===== src/rtl/mac_accumulator.sv =====
// Accumulate stage behind the pipelined multiplier: sums ACC_LEN products per frame
// after a fixed warm-up, and holds each frame sum in a valid/ready output register.
module mac_accumulator #(
    parameter int PROD_W  = 6,
    parameter int ACC_LEN = 16,
    parameter int ACC_W   = 10,
    parameter int LAT     = 8,
    parameter int CNT_W   = $clog2(ACC_LEN)
) (
    input  logic              clk,
    input  logic              reset,
    input  logic [PROD_W-1:0] in_product,
    input  logic              in_valid,
    input  logic              clear,
    input  logic              out_ready,
    output logic [ACC_W-1:0]  out_acc,
    output logic              out_valid,
    output logic              out_sat,
    output logic              overrun,
    output logic              running,
    output logic [CNT_W-1:0]  frame_cnt
);

    localparam int SUM_W  = ACC_W + 1;
    localparam int WARM_W = (LAT > 2) ? $clog2(LAT) : 1;

    localparam logic [0:0] WARMUP = 1'b0;
    localparam logic [0:0] RUN    = 1'b1;

    localparam logic [ACC_W-1:0]  ACC_MAX   = '1;
    localparam logic [CNT_W-1:0]  LAST_CNT  = CNT_W'(ACC_LEN - 1);
    localparam logic [WARM_W-1:0] WARM_LAST = (LAT > 0) ? WARM_W'(LAT - 1) : '0;

    logic [0:0]        state_q,     state_d;
    logic [WARM_W-1:0] warm_cnt_q,  warm_cnt_d;
    logic [ACC_W-1:0]  acc_q,       acc_d;
    logic [CNT_W-1:0]  frame_cnt_q, frame_cnt_d;
    logic              sat_q,       sat_d;
    logic [ACC_W-1:0]  out_acc_q,   out_acc_d;
    logic              out_valid_q, out_valid_d;
    logic              out_sat_q,   out_sat_d;
    logic              overrun_q,   overrun_d;

    logic [SUM_W-1:0]  sum;
    logic              sample_sat;
    logic [ACC_W-1:0]  sum_clamped;
    logic              is_final;

    // One spare bit on the adder exposes the carry used for saturation.
    assign sum         = {1'b0, acc_q} + SUM_W'(in_product);
    assign sample_sat  = (sum > {1'b0, ACC_MAX});
    assign sum_clamped = sample_sat ? ACC_MAX : sum[ACC_W-1:0];
    assign is_final    = (frame_cnt_q == LAST_CNT);

    always_comb begin
        // NOTE: every _d starts from its _q so no path through this block infers a latch.
        state_d     = state_q;
        warm_cnt_d  = warm_cnt_q;
        acc_d       = acc_q;
        frame_cnt_d = frame_cnt_q;
        sat_d       = sat_q;
        out_acc_d   = out_acc_q;
        out_valid_d = out_valid_q;
        out_sat_d   = out_sat_q;
        overrun_d   = overrun_q;

        if (out_valid_q && out_ready) begin
            out_valid_d = 1'b0;
        end

        case (state_q)
            WARMUP: begin
                if (LAT <= 1 || warm_cnt_q == WARM_LAST) begin
                    state_d = RUN;
                end else begin
                    warm_cnt_d = warm_cnt_q + 1'b1;
                end
            end
            default: begin
                if (clear) begin
                    acc_d       = '0;
                    frame_cnt_d = '0;
                    sat_d       = 1'b0;
                end else if (in_valid) begin
                    if (is_final) begin
                        // A final sample always wins the output register; an unread
                        // result is lost only if the consumer is not taking it now.
                        out_acc_d   = sum_clamped;
                        out_sat_d   = sat_q | sample_sat;
                        out_valid_d = 1'b1;
                        if (out_valid_q && !out_ready) begin
                            overrun_d = 1'b1;
                        end
                        acc_d       = '0;
                        frame_cnt_d = '0;
                        sat_d       = 1'b0;
                    end else begin
                        acc_d       = sum_clamped;
                        frame_cnt_d = frame_cnt_q + 1'b1;
                        sat_d       = sat_q | sample_sat;
                    end
                end
            end
        endcase
    end

    // NOTE: state registers use non-blocking assignments so every flop samples pre-edge values.
    always_ff @(posedge clk) begin
        if (reset) begin
            state_q     <= WARMUP;
            warm_cnt_q  <= '0;
            acc_q       <= '0;
            frame_cnt_q <= '0;
            sat_q       <= 1'b0;
            out_acc_q   <= '0;
            out_valid_q <= 1'b0;
            out_sat_q   <= 1'b0;
            overrun_q   <= 1'b0;
        end else begin
            state_q     <= state_d;
            warm_cnt_q  <= warm_cnt_d;
            acc_q       <= acc_d;
            frame_cnt_q <= frame_cnt_d;
            sat_q       <= sat_d;
            out_acc_q   <= out_acc_d;
            out_valid_q <= out_valid_d;
            out_sat_q   <= out_sat_d;
            overrun_q   <= overrun_d;
        end
    end

    assign out_acc   = out_acc_q;
    assign out_valid = out_valid_q;
    assign out_sat   = out_sat_q;
    assign overrun   = overrun_q;
    assign running   = (state_q == RUN);
    assign frame_cnt = frame_cnt_q;

endmodule


===== config.mk =====
export PLATFORM = asap7
export DESIGN_NAME = mac_accumulator
export DESIGN_NICKNAME = d
export VERILOG_FILES = /design/src/rtl/mac_accumulator.sv
export SDC_FILE = /design/constraint.sdc
export NUM_CORES = 1
export LEC_CHECK = 0
export BUFFER_PORTS_ARGS = -buffer_cell BUFx4_ASAP7_75t_R
export CORE_ASPECT_RATIO = 1.5
export CORE_MARGIN = 1.5
export CORE_UTILIZATION = 58
export CORNER = WC
export CTS_CLUSTER_DIAMETER = 40
export CTS_CLUSTER_SIZE = 14
export DETAILED_ROUTE_END_ITERATION = 16
export GPL_ROUTABILITY_DRIVEN = 1
export PLACE_DENSITY_LB_ADDON = 0.15
export SETUP_SLACK_MARGIN = 5.0
export SYNTH_ARGS = -nofsm -noshare
export SYNTH_HDL_FRONTEND = slang
export SYNTH_SLANG_ARGS = --single-unit

===== constraint.sdc =====
# times in ps, capacitances in fF
create_clock -name clk -period 609 [get_ports clk]
set_clock_uncertainty 5 [all_clocks]
set_input_delay 30.45 -clock clk [delete_from_list [all_inputs] [get_ports clk]]
set_output_delay 30.45 -clock clk [all_outputs]
set_load 10 [all_outputs]

==> reports/results.ini <==
[critical_path]
critical_path_required_ps = 659
endpoint = acc_q[5]
crit_start = acc_q[0]
path_class = flip-flop to flip-flop
ff2ff_path_depth = 8
endpoint_kind = flip-flop
cp_max_fo = 12
r2r_setup_slack_ps = 91
worstSetupStartpointType = flip-flop
r2r-start = acc_q[0]
r2r_end = acc_q[5]
crit_arrival_ps = 568

[yosys]
ys_seq_area_share_pct = 32.4
synth.largest_area_cell = DFFHQNx1
yosys.area_share.xor_xnor_pct = 5.68
ys_seq_elements = 32
avgSynthCellArea_sq_um = 0.127
yosysTopAreaCellShare_pct = 32.4
synth_comb_area_leader = compound AO/OA/AOI/OAI gates
ys.warnings.count = 1
ys_top_cells_by_area = DFFHQNx1 32%, INVx1 5.6%, AOI21x1 4.9%
ys_types = 38
synthAdderAreaFrac_pct = 1.17
synth-simple-area-share_pct = 18.7
synth_fp_nets = 239
syn_inst = 227
syn_area_sq_um = 28.8
synth_compound_area_share_pct = 30.2

[route]
wl_per_cell_microns = 1.49
drtIter0Drc = 17
wl_microns = 466
drc = 0
via_per_inst = 6.07
dr.pass1.iters = 2
vias = 1895
ant_nets = 0

[cells_and_area]
diodes = 0
final_cell_area_sq_um = 32.7
areaGrowthSynthToFinish_pct = 13.5
drive_above_1_share_pct = 38.0
mostFrequentLayoutCell = INVx1
seq_area_sq_um = 9.33
multi_input_area_sq_um = 16.0
nets = 261
nFillCells = 287
final_cell_mix = 37 x INVx1, 32 x DFFHQNx1, 28 x BUFx4, 14 x OR3x1, 13 x OA21x2

[sta]
slew_viol_final = 0
max_slew_margin_pct = 57.7
setup_viol = 0
min_period_ps = 518
timing.fmax_mhz = 1930
fin_tns_setup_ps = 0
worstMarginPinSlew_ps = 135
hold_violations = 0
post-route-period-util_pct = 85.1
rsz0062_at_grt = false

[global_routing]
gr-usage-all-layers_pct = 6.02
gr-total-overflow = 0
grt_max_degree = 19
grt_pass1_wl_microns = 804
grt_pass1_vias = 1846

[cts]
root_buffer = BUFx2
path_clk_slew_ps = 52
cts_made_buffers = 5
clock_path_buffers = 2
cts.sinks = 32
cts_tree = built
postCtsSetupBuffers = 0
insertion_delay_ps = 78
cts.htree.levels = 2

[run_status]
outcome = complete, no violations

[pwr]
peakVddDrop_v = 0.00152
p_per_area_nw_per_um2 = 2630
power.leakage_nw = 446

[die]
initial_core_util_pct = 60.0
dieHeight_microns = 11.6
coreArea_sq_um = 47.9
io_pins = 29
dieArea_sq_um = 102
rows = 31
die_x_microns = 8.75

[worst_hold_path]
hold_path_depth = 3
min_from = reset
min_path_type = input port to flip-flop

[placement]
gp_congestion = 0.540
io_buffers = 28
post-dp-hpwl_microns = 373
dpl_cell_area_sq_um = 31.7

[job]
max_cap_violations = 0

-- worst min-delay path by stage --
stage	slack, ps	end
after floorplan	43	frame_cnt[3]
after CTS	12	warm_cnt_q[2]
after detailed placement	75	overrun
after global placement	74	overrun
final	14	warm_cnt_q[2]
after global routing	11	warm_cnt_q[2]
-- synthesized netlist by cell type (all sizes together) --
master / count
OAI21: 3
AO21: 12
AND4: 1
INV: 38
NAND2: 10
AOI211: 3
NOR2: 8
AO222: 1
FA: 1
AND3: 5
OA31: 2
AND2: 7
OR4: 3
MAJ: 1
OA21: 13
AO32: 3
NAND3: 1
AOI21: 12
DFFHQN: 32
OA211: 9
AO31: 1
OAI22: 1
AOI221: 2
BUF: 17
AO211: 2
XOR2: 4
AO221: 1
AO22: 3
OR3: 14
XNOR2: 6
NOR3: 1
OR2: 9
OA221: 1
-- per-layer routing --
layer	GRT usage (%)	vias to the layer above	wire length, microns
M1	-	801	-
M2	11.5	992	165
M4	2.84	20	44
M3	12.9	82	241
M5	1.98	0	15
M6	0	0	0
M7	0	-	0
-- stage by stage --
| stage | cells | worst slack, ps | hold WS [ps] | util [%] | power, mW |
|---|---|---|---|---|---|
| final | 312 | 91.0 | 14.5 | 68.2 | 0.0859 |
| after floorplan | 227 | 103 | 43.0 | - | 0.0570 |
| after CTS | 312 | 92.3 | 12.4 | 68.2 | 0.0866 |
| after global placement | 300 | 107 | 73.8 | 66.2 | 0.0593 |
| after global routing | 312 | 74.4 | 11.5 | 68.2 | 0.0882 |
| after detailed placement | 300 | 98.7 | 74.9 | 66.2 | 0.0594 |
-- registers in the layout, summed over array words and instances, names as in the netlist --
register,count
overrun,1
out_sat,1
acc_q,10
frame_cnt,4
running,1
warm_cnt_q,3
out_acc,10
out_valid,1
sat_q,1
-- layout make-up --
type,instances,share of cell area [%]
Multi-Input combinational cell,140,49.1
Sequential cell,32,28.6
Timing Repair Buffer,32,9.64
Tap cell,62,5.54
Inverter,38,5.13
Clock buffer,7,1.83
Clock inverter,1,0.223
-- kinds of logic after synthesis --
group / count (synthesis)
XOR/XNOR: 10
AO/OA/AOI/OAI: 69
buffers and inverters: 55
adder cells (fa/ha/maj): 2
flip-flops: 32
AND/OR/NAND/NOR: 59
-- critical path, stage by stage (launching register included) --
cell	delay [ps]
DFFHQNx1	106
INVx1	28
AND2x2	35
FAx1	39
AO221x1	68
AO31x2	42
AOI21x1	70
OA31x2	73
OA21x2	31
-- power by group --
| part | internal (mW) | switching (mW) | total, mW |
|---|---|---|---|
| Sequential | 0.0491 | 0.000523 | 0.0497 |
| Clock | 0.0117 | 0.0167 | 0.0284 |
| Combinational | 0.00363 | 0.00377 | 0.00776 |
| Total | 0.0645 | 0.0210 | 0.0859 |
-- what timing repair did --
| action | in CTS | in global routing |
|---|---|---|
| gates resized for setup | 0 | 0 |
| hold buffers | 4 | 0 |
| endpoints found under the hold margin | 15 | 0 |
Power figures use the tool's default switching activity.
